**src/rtl/hazard_unit_if.sv**
```systemverilog
// Decode/EX/ME hazard inputs and latch control outputs exchanged between the pipeline and the hazard unit.
interface hazard_unit_if;
  logic        ihit;
  logic        dhit;
  logic [31:0] instru_de;
  logic        usesRt_de;
  logic [4:0]  regDst_ex;
  logic        regWr_ex;
  logic        dREN_ex;
  logic        dREN_me;
  logic        dWEN_me;
  logic        redirect_ex;
  logic        halt_me;

  logic        pc_en;
  logic        fd_en;
  logic        fd_flush;
  logic        de_en;
  logic        de_flush;
  logic        em_en;
  logic        em_flush;
  logic        mw_en;
  logic        mw_flush;
  logic        halt;

  modport master (
    output ihit, dhit, instru_de, usesRt_de, regDst_ex, regWr_ex,
           dREN_ex, dREN_me, dWEN_me, redirect_ex, halt_me,
    input  pc_en, fd_en, fd_flush, de_en, de_flush, em_en, em_flush,
           mw_en, mw_flush, halt
  );

  modport slave (
    input  ihit, dhit, instru_de, usesRt_de, regDst_ex, regWr_ex,
           dREN_ex, dREN_me, dWEN_me, redirect_ex, halt_me,
    output pc_en, fd_en, fd_flush, de_en, de_flush, em_en, em_flush,
           mw_en, mw_flush, halt
  );
endinterface

```
**src/rtl/hazard_unit.sv**
```systemverilog
// Pipeline stall/flush/PC-enable control for the 5-stage core with saturating stall/flush counters.
// Controls are same-cycle combinational; only RUN/MEM/HALT state and counters are registered.
module hazard_unit #(
  parameter int CNT_W = 32
) (
  input  logic             CLK,
  input  logic             nRST,
  hazard_unit_if.slave     hu,
  output logic [CNT_W-1:0] stall_cnt,
  output logic [CNT_W-1:0] flush_cnt
);

  typedef enum logic [1:0] {
    RUN  = 2'd0,
    MEM  = 2'd1,
    HALT = 2'd2
  } state_t;

  state_t     state;
  logic [4:0] rs;
  logic [4:0] rt;
  logic       memwait;
  logic       load_use;
  logic       stall_evt;
  logic       flush_evt;
  logic       unused_instr_bits;

  assign rs                = hu.instru_de[25:21];
  assign rt                = hu.instru_de[20:16];
  assign unused_instr_bits = ^{hu.instru_de[31:26], hu.instru_de[15:0]};

  assign memwait  = (hu.dREN_me | hu.dWEN_me) & ~hu.dhit;
  // r0 is hardwired zero, so a load targeting it never produces a dependency
  assign load_use = hu.dREN_ex & hu.regWr_ex & (hu.regDst_ex != 5'd0) &
                    ((hu.regDst_ex == rs) | (hu.usesRt_de & (hu.regDst_ex == rt)));

  always_comb begin
    hu.pc_en    = 1'b0;
    hu.fd_en    = 1'b0;
    hu.fd_flush = 1'b0;
    hu.de_en    = 1'b0;
    hu.de_flush = 1'b0;
    hu.em_en    = 1'b0;
    hu.em_flush = 1'b0;
    hu.mw_en    = 1'b0;
    hu.mw_flush = 1'b0;
    flush_evt   = 1'b0;
    if (nRST && (state != HALT)) begin
      if (memwait) begin
        hu.mw_flush = 1'b1;
      end else if (hu.redirect_ex) begin
        hu.pc_en    = 1'b1;
        hu.fd_flush = 1'b1;
        hu.de_flush = 1'b1;
        hu.em_en    = 1'b1;
        hu.mw_en    = 1'b1;
        flush_evt   = 1'b1;
      end else if (load_use) begin
        hu.de_flush = 1'b1;
        hu.em_en    = 1'b1;
        hu.mw_en    = 1'b1;
      end else if (!hu.ihit) begin
        hu.fd_flush = 1'b1;
        hu.de_en    = 1'b1;
        hu.em_en    = 1'b1;
        hu.mw_en    = 1'b1;
      end else begin
        hu.pc_en    = 1'b1;
        hu.fd_en    = 1'b1;
        hu.de_en    = 1'b1;
        hu.em_en    = 1'b1;
        hu.mw_en    = 1'b1;
      end
    end
  end

  assign hu.halt   = (state == HALT);
  assign stall_evt = nRST & (state != HALT) & ~hu.pc_en;

  always_ff @(posedge CLK or negedge nRST) begin
    if (!nRST) begin
      state     <= RUN;
      stall_cnt <= '0;
      flush_cnt <= '0;
    end else begin
      case (state)
        RUN, MEM: begin
          // a halt behind an outstanding data access waits for that access to finish
          if (hu.halt_me && !memwait) state <= HALT;
          else if (memwait)           state <= MEM;
          else                        state <= RUN;
        end
        default: state <= HALT;
      endcase
      if (stall_evt && (stall_cnt != {CNT_W{1'b1}})) stall_cnt <= stall_cnt + CNT_W'(1);
      if (flush_evt && (flush_cnt != {CNT_W{1'b1}})) flush_cnt <= flush_cnt + CNT_W'(1);
    end
  end

endmodule
```
**src/flat_wrapper.sv**
```systemverilog
// flat-port wrapper written by rule: the top's interface ports become plain ports
module hazard_unit_flat 
#(
  parameter int CNT_W = 32
)
  (CLK, nRST, stall_cnt, flush_cnt, hu_ihit, hu_dhit, hu_instru_de, hu_usesRt_de, hu_regDst_ex, hu_regWr_ex, hu_dREN_ex, hu_dREN_me, hu_dWEN_me, hu_redirect_ex, hu_halt_me, hu_pc_en, hu_fd_en, hu_fd_flush, hu_de_en, hu_de_flush, hu_em_en, hu_em_flush, hu_mw_en, hu_mw_flush, hu_halt);
  hazard_unit_if hu_i ();
  input  logic CLK;
  input  logic nRST;
  output logic [CNT_W-1:0] stall_cnt;
  output logic [CNT_W-1:0] flush_cnt;
  input wire logic [$bits(hu_i.ihit)-1:0] hu_ihit;
  input wire logic [$bits(hu_i.dhit)-1:0] hu_dhit;
  input wire logic [$bits(hu_i.instru_de)-1:0] hu_instru_de;
  input wire logic [$bits(hu_i.usesRt_de)-1:0] hu_usesRt_de;
  input wire logic [$bits(hu_i.regDst_ex)-1:0] hu_regDst_ex;
  input wire logic [$bits(hu_i.regWr_ex)-1:0] hu_regWr_ex;
  input wire logic [$bits(hu_i.dREN_ex)-1:0] hu_dREN_ex;
  input wire logic [$bits(hu_i.dREN_me)-1:0] hu_dREN_me;
  input wire logic [$bits(hu_i.dWEN_me)-1:0] hu_dWEN_me;
  input wire logic [$bits(hu_i.redirect_ex)-1:0] hu_redirect_ex;
  input wire logic [$bits(hu_i.halt_me)-1:0] hu_halt_me;
  output wire logic [$bits(hu_i.pc_en)-1:0] hu_pc_en;
  output wire logic [$bits(hu_i.fd_en)-1:0] hu_fd_en;
  output wire logic [$bits(hu_i.fd_flush)-1:0] hu_fd_flush;
  output wire logic [$bits(hu_i.de_en)-1:0] hu_de_en;
  output wire logic [$bits(hu_i.de_flush)-1:0] hu_de_flush;
  output wire logic [$bits(hu_i.em_en)-1:0] hu_em_en;
  output wire logic [$bits(hu_i.em_flush)-1:0] hu_em_flush;
  output wire logic [$bits(hu_i.mw_en)-1:0] hu_mw_en;
  output wire logic [$bits(hu_i.mw_flush)-1:0] hu_mw_flush;
  output wire logic [$bits(hu_i.halt)-1:0] hu_halt;
  assign hu_i.ihit = hu_ihit;
  assign hu_i.dhit = hu_dhit;
  assign hu_i.instru_de = hu_instru_de;
  assign hu_i.usesRt_de = hu_usesRt_de;
  assign hu_i.regDst_ex = hu_regDst_ex;
  assign hu_i.regWr_ex = hu_regWr_ex;
  assign hu_i.dREN_ex = hu_dREN_ex;
  assign hu_i.dREN_me = hu_dREN_me;
  assign hu_i.dWEN_me = hu_dWEN_me;
  assign hu_i.redirect_ex = hu_redirect_ex;
  assign hu_i.halt_me = hu_halt_me;
  assign hu_pc_en = hu_i.pc_en;
  assign hu_fd_en = hu_i.fd_en;
  assign hu_fd_flush = hu_i.fd_flush;
  assign hu_de_en = hu_i.de_en;
  assign hu_de_flush = hu_i.de_flush;
  assign hu_em_en = hu_i.em_en;
  assign hu_em_flush = hu_i.em_flush;
  assign hu_mw_en = hu_i.mw_en;
  assign hu_mw_flush = hu_i.mw_flush;
  assign hu_halt = hu_i.halt;
  hazard_unit #(.CNT_W(CNT_W)) u_core (.CLK(CLK), .nRST(nRST), .hu(hu_i), .stall_cnt(stall_cnt), .flush_cnt(flush_cnt));
endmodule
```
**config.mk**
```make
export PLATFORM = asap7
export DESIGN_NAME = hazard_unit_flat
export DESIGN_NICKNAME = d
export VERILOG_FILES = /design/src/rtl/hazard_unit_if.sv /design/src/rtl/hazard_unit.sv /design/src/flat_wrapper.sv
export SDC_FILE = /design/constraint.sdc
export NUM_CORES = 1
export LEC_CHECK = 0
export BUFFER_PORTS_ARGS = -buffer_cell BUFx3_ASAP7_75t_R
export CORE_ASPECT_RATIO = 1.75
export CORE_MARGIN = 1.5
export CORE_UTILIZATION = 50
export CORNER = WC
export DETAILED_ROUTE_END_ITERATION = 8
export PLACE_DENSITY = 0.9
export SYNTH_ARGS = -nofsm -noshare
export SYNTH_HDL_FRONTEND = slang
export SYNTH_SLANG_ARGS = --single-unit
```
**constraint.sdc**
```tcl
# times in ps, capacitances in fF
create_clock -name CLK -period 980 [get_ports CLK]
set_input_delay 49 -clock CLK [delete_from_list [all_inputs] [get_ports CLK]]
set_output_delay 49 -clock CLK [all_outputs]
set_load 2 [all_outputs]
```
Yosys cells after proc, flatten, opt, wreduce, memory -nomap -nowiden:

Cells that the tools add are included.

* bitwise logic cells: 11
* equal/unequal tests: 7
* div/mod/pow operators: 0
* order comparisons: 0
* $mul: 0
* add/subtract/negate cells: 2
* shift-type cells: 0
* muxes and demuxes: 31
* reductions and logical operators: 8

Operators by type and width (number)
* 32-bit by 1-bit adder with 32-bit output, second input constant: 2
* 32-bit inequality test, second input constant: 2
* 1-bit 2-to-1 mux: 29
* 5-bit == test: 2
* 1-bit bitwise AND: 7
* 5-bit nonzero test: 1
* 1-bit logical AND: 4
* 2-bit 2-to-1 mux: 2
* 2-bit by 1-bit == test with 1-bit output, second input constant: 1
* 2-bit == test, second input constant: 1
* 2-bit logical NOT: 1
* 2-bit inequality test, second input constant: 1
* 1-bit inverter: 2
* 1-bit bitwise OR: 2
* 2-bit OR reduction: 1
* 1-bit logical NOT: 1

* bits in read-only memories: 0
* input bits: 48
* output and inout port bits: 74
* latch bits: 0
* memory bits (writable): 0
* word-level logic and storage cells: 62
* memories: 0
* bits in registers: 66

Logic depth before layout (Yosys ltp):

Gate-level depths: netlist of the first run.

* depth after elaboration: 11
* depth in mapped cells: 10

Worst setup path after synthesis of the first run:

OpenSTA, ideal clock, no wires.

* path kind: flip-flop to flip-flop
* start point: register u_core.stall_cnt[0]
* end point: register u_core.stall_cnt[5]
* path slack: 406.8 ps
* stages on the path, launching flop included: 10
* data arrival time: 533.7 ps
* data required time: 940.6 ps
* buffers on the path: 2
* cell sequence: DFFASRHQNx1 OR5x1 OR4x1 OR4x1 NOR2x1 OR4x2 BUFx6f BUFx12f NOR2x1 XNOR2x1

* cells in the longest elaborated chain, start to end: 2
* elaborated cells between the ends (all ways): 3
* those cells by class: add/sub (1); eq/ne (1); reduce/logical (1)

Ends and longest elaborated chain
* start, declared: RTL line hazard_unit.sv:9 `output logic [CNT_W-1:0] stall_cnt,`
* start signal, assigned: RTL line hazard_unit.sv:95 `if (stall_evt && (stall_cnt != {CNT_W{1'b1}})) stall_cnt <= stall_cnt + CNT_W'(1);`
* branches (longest 2 deep; another with 32-bit by 1-bit adder with 32-bit output)

Several ways; the timed one is not identified.
A chain may end at the register's enable or synchronous reset.

Worst setup path after layout of the first run:

* start point: register u_core.stall_cnt[0]
* end point: register u_core.stall_cnt[23]

Same word-level chain as after synthesis.

==> results by stage, run 1 <==
Outcome:
- The flow ran to the end, and the final reports show no timing, DRC or antenna violations.

Synthesis:
- For this run, the number of Yosys warnings is 1.
- The fraction of the mapped netlist area in compound gates was 0.06257.
- The count of distinct cell types in the synthesized netlist is 33.
- The share of synthesized area in the top cell type comes to 0.4793.
- The register bit total from synthesis is 66.
- By area, the combinational part of the netlist is dominated by simple AND/OR/NAND/NOR gates.
- The cell count after synthesis is between 300 and 400.
- For this run, the register share of the synthesized area comes to 0.4793.
- After synthesis the cells add up to about 52 µm².
- Dividing the synthesized area by the synthesized cell count gives 0.1513 µm².
- The arithmetic-cell share of the synthesized area counting full adders, half adders and majority gates is 0.
- The post-synthesis share of cell area spent on and, or, nand and nor gates is 0.2170.
- The largest total area in the synthesized netlist belongs to DFFASRHQNx1_ASAP7_75t_R.
- The post-synthesis share of cell area spent on xor and xnor gates is 0.1634.
- In the post-synthesis netlist, the biggest area contributors are DFFASRHQNx1_ASAP7_75t_R (48%), XNOR2x2_ASAP7_75t_R (16%), INVx1_ASAP7_75t_R (5.9%).

Global routing:
- The number of global-route vias before repair came to between 3000 and 4000.
- Across every metal layer, demand over resource in global routing totals 0.07690.
- After global routing the overflow that remains totals 0.
- The largest net degree at the start of global routing is 39.
- The first global-routing pass estimated between 1.5 and 2 mm of wire.

STA:
- In the final timing run, aggregate negative setup slack is 0 ps.
- The share of the cycle needed by the critical path after routing is 0.7011.
- The clock period could shrink to slightly below 700 ps.
- The number of hold violations in the final report is 0.
- The final number of max-transition violations came to 0.
- The relative slew slack is 0.1939.
- Setup repair after global routing left no endpoint under its margin.
- The top achievable clock speed is 1455 MHz.
- Setup slack closes at around 290 ps.
- The actual slew at the worst max-slew pin is between 200 and 300 ps.
- The total setup violations reported at the end of the flow is 0.
- The clock arrives with 6.676 ps of skew.

Layout:
- The layout has ~510 filler cells.
- The net count of the finished layout is 566.
- The area taken by multi-input logic gates is 23.12 µm².
- The sequential standard cell area is 25.02 µm².
- The share of final-layout standard cells stronger than drive strength 1 is 0.4015.
- The number of antenna diodes in the final layout is 0.
- Compared with the post-synthesis result, the final layout area differs by 30.22%.

Detailed routing:
- Summing over every cut layer, the via total after detailed routing is 3731.
- In the routed design, unresolved DRC markers number 0.
- The detailed-route wire length per cell is about 1.7 µm.
- The first detailed-routing pass took 2 iterations.
- The total wirelength of the detailed-routed design is 1.079 mm.
- After detailed routing, the number of vias per cell comes to between 6 and 7.
- The number of DRC markers in iteration 0 is 123.
- The remaining antenna violation count is 0.

Worst setup path:
- The worst setup path is launched from a register.
- Data arrives at the worst endpoint at 754 ps.
- The type of the setup path with the least slack is register to register.
- The capturing element of the worst setup path is u_core.stall_cnt[23].
- Of all nets on the critical path, the largest fanout is 29.
- The timing startpoint of the critical path is u_core.stall_cnt[0].
- The register-to-register setup slack is approximately 300 ps.
- The startpoint of the worst register-to-register path is u_core.stall_cnt[0].
- The worst register-to-register path has a depth of 7.
- The end of the worst register-to-register path is u_core.stall_cnt[23].
- The endpoint required time on the critical path is approximately 1000 ps.
- The kind of capture point of the worst setup path is a register.

CTS:
- The post-CTS setup buffer count is 0.
- TritonCTS built the clock tree.
- The clock buffer count from CTS is 9.
- Counting every sink on the clock net gives 66.
- The clock passes through at most 2 buffers.
- CTS placed an instance of BUFx4_ASAP7_75t_R at the clock tree root.
- Clock latency on the worst-skew pair, taken at its later pin, is 92 ps.
- The clock-pin slew on the worst setup and hold paths is approximately 36 ps.
- In this run the number of H-tree levels came out at 3.

Die:
- The floorplan step set the die height to 16.52 µm.
- The floorplan step defined a die boundary enclosing 177.1 µm².
- During I/O placement, the number of pins put on the boundary was between 100 and 150.
- The initial utilization of the core area, before any placement, comes to 0.5145.
- The die width is 10.72 µm.
- Row generation in the floorplan step produced between 40 and 50 rows.
- After floorplanning, the core was sized to cover 101.4 µm².

Pwr:
- The proportion of power drawn by the clock network is 0.495.
- The part of the total power dissipated in combinational logic is 0.082.
- The sequential group share of total power is 0.423.
- VDD sags by at most 518.2 µV.
- In this run the static leakage power is ~850 nW.
- The analysis attributes to net switching a power of about 28 µW.
- Internal power comes to approximately 67 µW.
- Of the total power, the share spent switching nets is 0.2903.
- Dividing total power by cell area gives a power density of 1407 nW/µm².

Worst hold path:
- The type of the most critical hold path is input pin to register.

Placed design:
- The last weighted congestion value of the routability-driven placer is 0.5658.
- The final HPWL from detailed placement is just under 900 µm.
- At the placement stage, the worst setup path has a slack of roughly 300 ps.
- Port buffering added between 90 and 100 buffers.

Job:
- The max-cap check violation count is 0.
-- timing repair --
| item | CTS | global route |
|---|---|---|
| hold endpoints to repair | 30 | 0 |
| resized for setup | 0 | 0 |
| endpoints found under the setup margin | 0 | 0 |
| hold buffers | 5 | 0 |
-- metal layers --
metal / routed length, µm / share of wire / track usage
M3: 556 / 0.52 / 0.1590
M7: 0 / 0 / 0
M4: 107 / 0.099 / 0.03224
M6: 0 / 0 / 0
M2: 343 / 0.32 / 0.1510
M5: 71 / 0.066 / 0.03449
-- power by group through the flow --
stage               registers [mW]  clock network (mW)  logic [mW]
global placement            0.0417                   0     0.00741
global route                0.0404              0.0498     0.00830
floorplan                   0.0417                   0     0.00381
detailed placement          0.0417                   0     0.00750
finish                      0.0405              0.0473     0.00783
CTS                         0.0405              0.0478     0.00775
-- metrics by stage --
stage          cells    util  hold slack, ps  total power [mW]  area [µm²]
2_1_floorplan    410       -           20.75           0.04554       55.04
3_3_place_gp     600  0.6480           75.06           0.04914       65.74
3_5_place_dp     600  0.6480           75.51           0.04923       65.74
4_1_cts          621  0.6700           13.54           0.09600       67.97
5_1_grt          621  0.6700           14.57           0.09852       67.97
6_report         621  0.6700           14.64           0.09565       67.97
-- final cells by class --
type,count,area share
timing repair buffer,104,0.1326
sequential,66,0.3681
multi-input combinational,198,0.3402
inverter,72,0.04655
clock inverter,4,0.005792
clock buffer,12,0.02166
tap,98,0.04204
tie,67,0.04311
-- cell usage in the layout (no fill, tap or decap), types with 3 or more instances in the layout --
master and n:
AND2x2_ASAP7_75t_R 16, AND3x1_ASAP7_75t_R 3, AO21x1_ASAP7_75t_R 8, BUFx2_ASAP7_75t_R 6, BUFx3_ASAP7_75t_R 98, BUFx4_ASAP7_75t_R 9
DFFASRHQNx1_ASAP7_75t_R 66, INVx1_ASAP7_75t_R 71, NOR2x1_ASAP7_75t_R 14, NOR3x1_ASAP7_75t_R 3, OA21x2_ASAP7_75t_R 6, OAI21x1_ASAP7_75t_R 11
OR2x2_ASAP7_75t_R 10, OR3x1_ASAP7_75t_R 27, OR4x1_ASAP7_75t_R 20, OR5x1_ASAP7_75t_R 14, TIEHIx1_ASAP7_75t_R 66, XNOR2x2_ASAP7_75t_R 51
-- registers in the layout, summed over array words and instances, names as in the netlist --
signal            flops
u_core.state          2
u_core.stall_cnt     32
u_core.flush_cnt     32
-- worst min-delay path by stage --
stage | endpoint | from | cells past startpoint | slack, ps
after floorplan | u_core.flush_cnt[0] | nRST | 0 | 21
after global placement | u_core.stall_cnt[11] | nRST | 1 | 75
after detailed placement | u_core.stall_cnt[11] | nRST | 1 | 76
after CTS | u_core.state[0] | hu_dWEN_me | 4 | 14
after global routing | u_core.state[0] | hu_dWEN_me | 4 | 15
final | u_core.state[0] | hu_dWEN_me | 4 | 15
-- cells in the mapped netlist (all sizes together) --
library cell   n
AND4           1
OA211          2
AOI21          1
AOI211         1
AOI22          1
AND2          16
XNOR2         53
BUF            7
AND5           1
AND3           4
NAND2          2
NOR2          15
DFFASRHQN     66
AO21           8
TIEHI          1
OA21           6
OAI21         11
OR3           27
OR2           10
INV           72
OR5           14
NOR3           4
TIELO          1
OR4           21
-- kinds of logic after synthesis --
| family | after synthesis |
|---|---|
| and+or+nand+nor | 115 |
| AOI/OAI and AO/OA | 30 |
| buffers and inverters | 79 |
| other | 2 |
| xor gates and xnor gates | 53 |
| DFF | 66 |
-- worst max-delay path, cell delays in order (launching register included) --
cell,delay [ps]
DFFASRHQNx1_ASAP7_75t_R,124
OR5x1_ASAP7_75t_R,108
OR4x1_ASAP7_75t_R,99
OR4x1_ASAP7_75t_R,90
NOR2x1_ASAP7_75t_R,24
OR4x2_ASAP7_75t_R,99
OR5x1_ASAP7_75t_R,72
XNOR2x2_ASAP7_75t_R,36
Note: power is estimated with default switching activity, not from simulation.
==> run 2: changes to the inputs <==
==> constraint.sdc (replaced) <==
# times in ps, capacitances in fF
create_clock -name CLK -period 710 [get_ports CLK]
set_input_delay 35.5 -clock CLK [delete_from_list [all_inputs] [get_ports CLK]]
set_output_delay 35.5 -clock CLK [all_outputs]
set_load 2 [all_outputs]
==> results by stage, run 2 (synthesis results as in run 1) <==
Outcome:
- The run finished with clean final reports.

Die:
- The die width is 10.72 µm (unchanged).
- The vertical die dimension is 16.52 µm (unchanged).
- The initial standard-cell utilization of the core came to 0.5145 (unchanged).
- The floorplan core area was 101.4 µm² (unchanged).
- The number of placed I/O pins is 122 (unchanged).
- The full die area is 177.1 µm² (unchanged).
- The floorplan row count is 49 (unchanged).

Pwr:
- The total power is 124.8 µW (+31%).
- The net switching power is 35.65 µW (+28%).
- The worst IR drop on VDD was 598.2 µV (+15%).
- The sequential group share of total power was 0.448 (+0.025).
- The proportion of power drawn by the clock network came to 0.467 (-0.028).
- The power density over cell area is 1830 nW/µm² (+30%).
- The part of the total power dissipated in combinational logic is 0.086 (+0.004).
- The internal power of the cells came to 88.33 µW (+32%).
- The fraction of power spent switching nets came to 0.2856 (-0.004730).
- The reported leakage power is 854.8 nW (+0.70%).

Worst setup path:
- The end of the worst register-to-register path is u_core.stall_cnt[14].
- The arrival time reported for the critical path endpoint was 693 ps (-61 ps).
- The stage delay of the slowest cell on the critical path is 124 ps (about the same).
- The peak fanout along the critical path is 15 (-48%).
- The endpoint required time on the critical path is 770 ps (-278 ps).
- The cell with the most instances on the worst path is OR4x1_ASAP7_75t_R.
- The capturing element of the worst setup path is u_core.stall_cnt[14].
- The nature of the critical path startpoint is a register.
- The timing startpoint of the critical path is u_core.stall_cnt[0].
- The worst setup path is captured at a register.
- The depth of the worst register-to-register path was 8 (+1).
- The critical path goes through OR5x1 -> OR4x1 -> OR4x1 -> NOR2x1 -> OR4x2 -> BUFx6f -> OR3x1 -> XNOR2x2.
- For this design, the slowest cell found on the critical path is DFFASRHQNx1_ASAP7_75t_R.
- The startpoint of the worst register-to-register path is u_core.stall_cnt[0].
- The critical path is of the register to register type.
- The register-to-register setup slack came to 76 ps (-217 ps).

Detailed routing:
- The length of the first detailed-routing pass in iterations is 3 (+1).
- The detailed-route via count is 3760 (+0.78%).
- The detailed-routing wirelength on M2 is 343 µm (unchanged).
- The number of DRC markers in iteration 0 is 79 (-36%).
- The via count normalized by instance count is 6.006 (about the same).
- The remaining antenna violation count is 0 (unchanged).
- The detailed-route wire length per cell was 1.743 µm (+0.30%).
- The number of remaining DRC errors is 0 (unchanged).
- The routed length on M4 is 98 µm (-8.4%).
- The total wirelength of the detailed-routed design came to 1.091 mm (+1.1%).
- The total M3 wirelength after detailed routing is 585 µm (+5.2%).

CTS:
- The post-CTS setup buffer count is 0 (unchanged).
- The CTS sink count is 66 (unchanged).
- The clock tree buffer depth is 2 (unchanged).
- The number of buffers inserted for hold repair after clock tree synthesis is 6 (+1).
- TritonCTS built the clock tree.
- The number of gates resized after cts is 0 (unchanged).
- The tree is rooted in a BUFx4_ASAP7_75t_R.
- The clock buffer count from CTS is 9 (unchanged).
- The clock-pin slew on the worst setup and hold paths is 32 ps (-4 ps).
- The clock insertion delay at the later pin of the skew report is 90 ps (-2 ps).
- The count of H-tree levels built during CTS came to 3 (unchanged).

Layout:
- The diode insertion count for antenna repair is 0 (unchanged).
- The share of final-layout standard cells stronger than drive strength 1 is 0.4072 (+0.005667).
- The most common cell after layout, fill and taps aside is BUFx3_ASAP7_75t_R.
- The library cells used most frequently in the layout, excluding fill and tap cells, are BUFx3_ASAP7_75t_R (99), INVx1_ASAP7_75t_R (71), DFFASRHQNx1_ASAP7_75t_R (66), TIEHIx1_ASAP7_75t_R (66), XNOR2x2_ASAP7_75t_R (51).
- The net count of the finished layout is 571 (+0.88%).
- The post-synthesis to final-layout area growth is 30.67%.
- The largest registers in the layout are u_core.flush_cnt (32), u_core.stall_cnt (32), u_core.state (2).
- The core occupancy in the finished layout is 0.6723 (+0.002300).

Global routing:
- The number of global-route vias before repair is 3855 (+5.7%).
- The largest net degree at the start of global routing was 44 (+13%).
- The first-pass GRT wire length is 1.797 mm (+2.9%).
- The global route total overflow is 0 (unchanged).
- The global-route usage over all layers is 0.07941 (+0.002514).

Worst hold path:
- The path class of the tightest hold or removal check is input pin to register.

STA:
- Setup repair after global routing left no endpoint under its margin.
- The worst setup skew after layout came to 7.063 ps (+0.3866 ps).
- The worst hold margin is 5.446 ps (-9.193 ps).
- The relative slew slack is 0.3464 (+0.1525).
- The actual slew at the worst max-slew pin is 209.1 ps (-48.81 ps).
- The total setup violations reported at the end of the flow is 0 (unchanged).
- The final critical-path required period is 633.7 ps (-53.38 ps).
- The share of the cycle needed by the critical path after routing is 0.8925 (+0.1914).
- The top achievable clock speed is 1578 MHz (+8.4%).
- The final-layout setup total negative slack is 0 ps (unchanged).
- The final number of max-transition violations is 0 (unchanged).
- The number of hold violations in the final report is 0 (unchanged).

Job:
- The max-cap check violation count is 0 (unchanged).

Placed design:
- The total of buffers placed on input and output ports is 98 (unchanged).
- The final HPWL from detailed placement is 897.6 µm (+2.8%).
- The last weighted congestion value of the routability-driven placer is 0.5635 (-0.41%).
[run 2: changes by cell type in the layout (fill, tap and decap cells not counted), sizes merged]
cell	change
BUF	+5
[run 2: layout make-up]
class	instances	area, µm²
Inverter	72	3.164
Sequential cell	66	25.02
Multi-Input combinational cell	198	23.12
Fill cell	491	33.24
Clock inverter	4	0.3062
Timing Repair Buffer	109	9.462
Tap cell	98	2.858
Tie cell	67	2.931
Clock buffer	12	1.341
[run 2: worst min path at each step]
| stage | from | to | slack, ps | depth (start not counted) |
|---|---|---|---|---|
| global placement | nRST | u_core.stall_cnt[31] | 54 | 1 |
| finish | hu_dWEN_me | u_core.state[0] | 5 | 4 |
| detailed placement | nRST | u_core.stall_cnt[31] | 56 | 1 |
| global route | hu_dWEN_me | u_core.state[0] | 0.8 | 4 |
| CTS | hu_dWEN_me | u_core.state[0] | 3 | 4 |
| floorplan | nRST | u_core.flush_cnt[0] | 7 | 0 |
[run 2: per-stage QoR]
stage	instance area, µm²	setup slack, ps	std cells
after floorplan	55.04	136.8	410
after global placement	66.12	91.94	604
after detailed placement	66.12	87.27	604
after CTS	68.21	82.10	626
after global routing	68.21	66.02	626
final	68.21	76.32	626
[run 2: routing by layer]
metal  part of all wire  GRT usage
M7                    0          0
M6                    0          0
M5                0.058    0.03426
M4                0.090    0.02760
M3                 0.54     0.1747
M2                 0.31     0.1492
[run 2: worst max-delay path, delay by kind of cell (launching register included)]
kind                      cells  cell delay (ps)
and+or+nand+nor               6              384
buffers and inverters         1               54
DFF                           1              124
xor gates and xnor gates      1               36
[run 2: power groups by stage]
stage	Combinational (mW)	Clock [mW]	Sequential (mW)
floorplan	0.00510	0	0.0575
global placement	0.00999	0	0.0575
detailed placement	0.0101	0	0.0575
CTS	0.0105	0.0590	0.0559
global route	0.0114	0.0619	0.0558
finish	0.0107	0.0582	0.0559
==> run 3: changes to the inputs <==
==> constraint.sdc (replaced) <==
# times in ps, capacitances in fF
create_clock -name CLK -period 710 [get_ports CLK]
set_input_delay 106.5 -clock CLK [delete_from_list [all_inputs] [get_ports CLK]]
set_output_delay 106.5 -clock CLK [all_outputs]
set_load 2 [all_outputs]
==> results by stage, run 3 (synthesis results as in run 1) <==
STA:
- The top achievable clock speed is 1579 MHz (about the same).
- The worst setup slack after layout came to 76.81 ps (+0.4899 ps).
- The final-layout setup total negative slack came to 0 ps (unchanged).
- The final critical-path required period is 633.2 ps (-0.4899 ps).
- The final number of max-transition violations was 0 (unchanged).
- Setup repair after global routing left no endpoint under its margin.
- The share of the cycle needed by the critical path after routing is 0.8918 (about the same).
- The number of hold violations in the final report is 0 (unchanged).
- The relative slew slack is 0.3453 (-0.001107).
- The actual slew at the worst max-slew pin is 209.5 ps (+0.3540 ps).
- The total setup violations reported at the end of the flow is 0 (unchanged).
- The worst setup skew after layout is 7.022 ps (-0.04144 ps).

Layout:
- The share of final-layout standard cells stronger than drive strength 1 is 0.3992 (-0.007965).
- The net count of the finished layout is 564 (-1.2%).
- In the layout the commonest cells are BUFx3_ASAP7_75t_R (99), INVx1_ASAP7_75t_R (71), DFFASRHQNx1_ASAP7_75t_R (66), TIEHIx1_ASAP7_75t_R (66), XNOR2x2_ASAP7_75t_R (51).
- The diode insertion count for antenna repair is 0 (unchanged).
- Leaving out fill and tap cells, the most frequent cell in the layout is BUFx3_ASAP7_75t_R.
- The largest registers in the layout are u_core.flush_cnt (32), u_core.stall_cnt (32), u_core.state (2).
- Relative to the synthesized area, the layout overhead comes to 29.81%.
- The non-filler instance count after layout is 619 (-1.1%).

Worst setup path:
- The depth of the worst register-to-register path was 8 (unchanged).
- The worst setup path is of the register to register kind.
- The nature of the critical path startpoint is a register.
- The register-to-register setup slack is 77 ps (about the same).
- The startpoint of the worst register-to-register path is u_core.stall_cnt[0].
- The peak fanout along the critical path is 10 (-5).
- The arrival time reported for the critical path endpoint came to 694 ps (about the same).
- The endpoint required time on the critical path is 771 ps (about the same).
- The kind of capture point of the worst setup path is a register.
- The endpoint identified for the worst register-to-register timing path is u_core.stall_cnt[19].

Die:
- The number of placed I/O pins is 122 (unchanged).
- The floorplan row count is 49 (unchanged).
- The die width is 10.72 µm (unchanged).
- The vertical die dimension is 16.52 µm (unchanged).
- The floorplan core area is 101.4 µm² (unchanged).
- The initial standard-cell utilization of the core is 0.5145 (unchanged).
- The full die area is 177.1 µm² (unchanged).

Placed design:
- The post-placement setup slack is 81.00 ps (-6.276 ps).
- The final HPWL from detailed placement was 872.2 µm (-2.8%).
- The number of placed instances, taps included is 603 (-0.17%).
- The last weighted congestion value of the routability-driven placer is 0.5565 (-1.2%).
- The total of buffers placed on input and output ports is 98 (unchanged).

Pwr:
- The reported leakage power came to 847.2 nW (-0.89%).
- The part of the total power dissipated in combinational logic is 0.081 (-0.005).
- The net switching power is 37.77 µW (+6.0%).
- The worst IR drop on VDD is 641.2 µV (+7.2%).
- The fraction of power spent switching nets is 0.2961 (+0.01055).
- The sequential group share of total power was 0.438 (-0.010).
- The internal power of the cells came to 88.93 µW (+0.68%).
- The power density over cell area came to 1883 nW/µm² (+2.9%).
- The proportion of power drawn by the clock network is 0.481 (+0.014).

Worst hold path:
- The beginning of the worst hold path is hu_halt_me.
- The type of the most critical hold path is input pin to register.
- The endpoint of the worst hold-timing path is u_core.state[1].
- The worst hold path depth is 3 (-1).

Global routing:
- The first-pass GRT wire length is 1.712 mm (-4.7%).
- The global route total overflow came to 0 (unchanged).
- The number of global-route vias before repair is 3678 (-4.6%).
- The largest net degree at the start of global routing came to 67 (+52%).
- The global-route usage over all layers was 0.07557 (-0.003839).

Detailed routing:
- The length of the first detailed-routing pass in iterations was 4 (+1).
- The detailed-route wire length per cell is 1.725 µm (-1.0%).
- The total wirelength of the detailed-routed design is 1.068 mm (-2.1%).
- The routed length on M4 is 114 µm (+16%).
- The total M3 wirelength after detailed routing came to 571 µm (-2.4%).
- The via count normalized by instance count is 5.884 (-2.0%).
- The remaining antenna violation count was 0 (unchanged).
- The detailed-routing wirelength on M2 is 319 µm (-7.0%).
- The number of DRC markers in iteration 0 is 107 (+35%).
- The detailed-route via count was 3642 (-3.1%).
- The number of remaining DRC errors is 0 (unchanged).

Outcome:
- The run finished with clean final reports.

CTS:
- The clock buffer count from CTS is 9 (unchanged).
- The clock insertion delay at the later pin of the skew report is 90 ps (about the same).
- The clock-pin slew on the worst setup and hold paths was 35 ps (+3 ps).
- The root buffer cell chosen for the clock tree is BUFx4_ASAP7_75t_R.
- The post-CTS setup buffer count is 0 (unchanged).
- The TritonCTS clock tree is done.
- The count of H-tree levels built during CTS is 3 (unchanged).
- The CTS sink count is 66 (unchanged).
- The clock tree buffer depth is 2 (unchanged).
- The number of gates resized after cts is 0 (unchanged).
- The number of buffers inserted for hold repair after clock tree synthesis came to 0 (-6).

Job:
- The max-cap check violation count was 0 (unchanged).
## run 3: how the worst max path moves through the flow
stage,depth (start not counted),start,to,slack (ps)
global route,8,u_core.stall_cnt[0],u_core.stall_cnt[19],68
global placement,9,hu_regDst_ex[4],u_core.stall_cnt[3],85
detailed placement,9,hu_regDst_ex[4],u_core.stall_cnt[3],81
CTS,8,u_core.stall_cnt[0],u_core.stall_cnt[19],81
finish,8,u_core.stall_cnt[0],u_core.stall_cnt[19],77
floorplan,9,u_core.stall_cnt[0],u_core.stall_cnt[5],137
## run 3: area by class of cell
type,count,area (µm²)
Timing Repair Buffer,102,8.923
Clock buffer,11,1.298
Multi-Input combinational cell,198,23.12
Inverter,72,3.164
Tie cell,67,2.931
Clock inverter,5,0.4374
Sequential cell,66,25.02
Tap cell,98,2.858
Fill cell,501,33.69
## run 3: layer usage
metal | vias up | share of wire | global-route usage
M4 | 57 | 0.11 | 0.03062
M7 | - | 0 | 0
M3 | 243 | 0.53 | 0.1651
M1 | 1385 | - | -
M5 | 0 | 0.057 | 0.03308
M6 | 0 | 0 | 0
M2 | 1957 | 0.30 | 0.1390
## run 3: worst max-delay path: stages (launching register included)
cell,delay (ps)
DFFASRHQNx1_ASAP7_75t_R,125
OR5x1_ASAP7_75t_R,107
OR4x1_ASAP7_75t_R,69
OR4x1_ASAP7_75t_R,83
NOR2x1_ASAP7_75t_R,24
OR4x2_ASAP7_75t_R,49
BUFx2_ASAP7_75t_R,63
OR3x1_ASAP7_75t_R,43
XNOR2x2_ASAP7_75t_R,37
## run 3: through the flow
| step | hold slack [ps] | instance area (µm²) | utilization | power, mW |
|---|---|---|---|---|
| 4_1_cts | 36.21 | 67.75 | 0.6679 | 0.1283 |
| 6_report | 37.95 | 67.75 | 0.6679 | 0.1275 |
| 2_1_floorplan | 78.25 | 55.04 | - | 0.06263 |
| 5_1_grt | 33.57 | 67.75 | 0.6679 | 0.1312 |
| 3_3_place_gp | 85.43 | 66.02 | 0.6508 | 0.06758 |
| 3_5_place_dp | 88.78 | 66.02 | 0.6508 | 0.06776 |
## run 3: power by group through the flow
stage	Sequential [mW]	Combinational [mW]	Clock [mW]
2_1_floorplan	0.0575	0.00510	0
3_3_place_gp	0.0575	0.0100	0
3_5_place_dp	0.0575	0.0102	0
4_1_cts	0.0558	0.0102	0.0623
5_1_grt	0.0558	0.0109	0.0645
6_report	0.0558	0.0103	0.0614
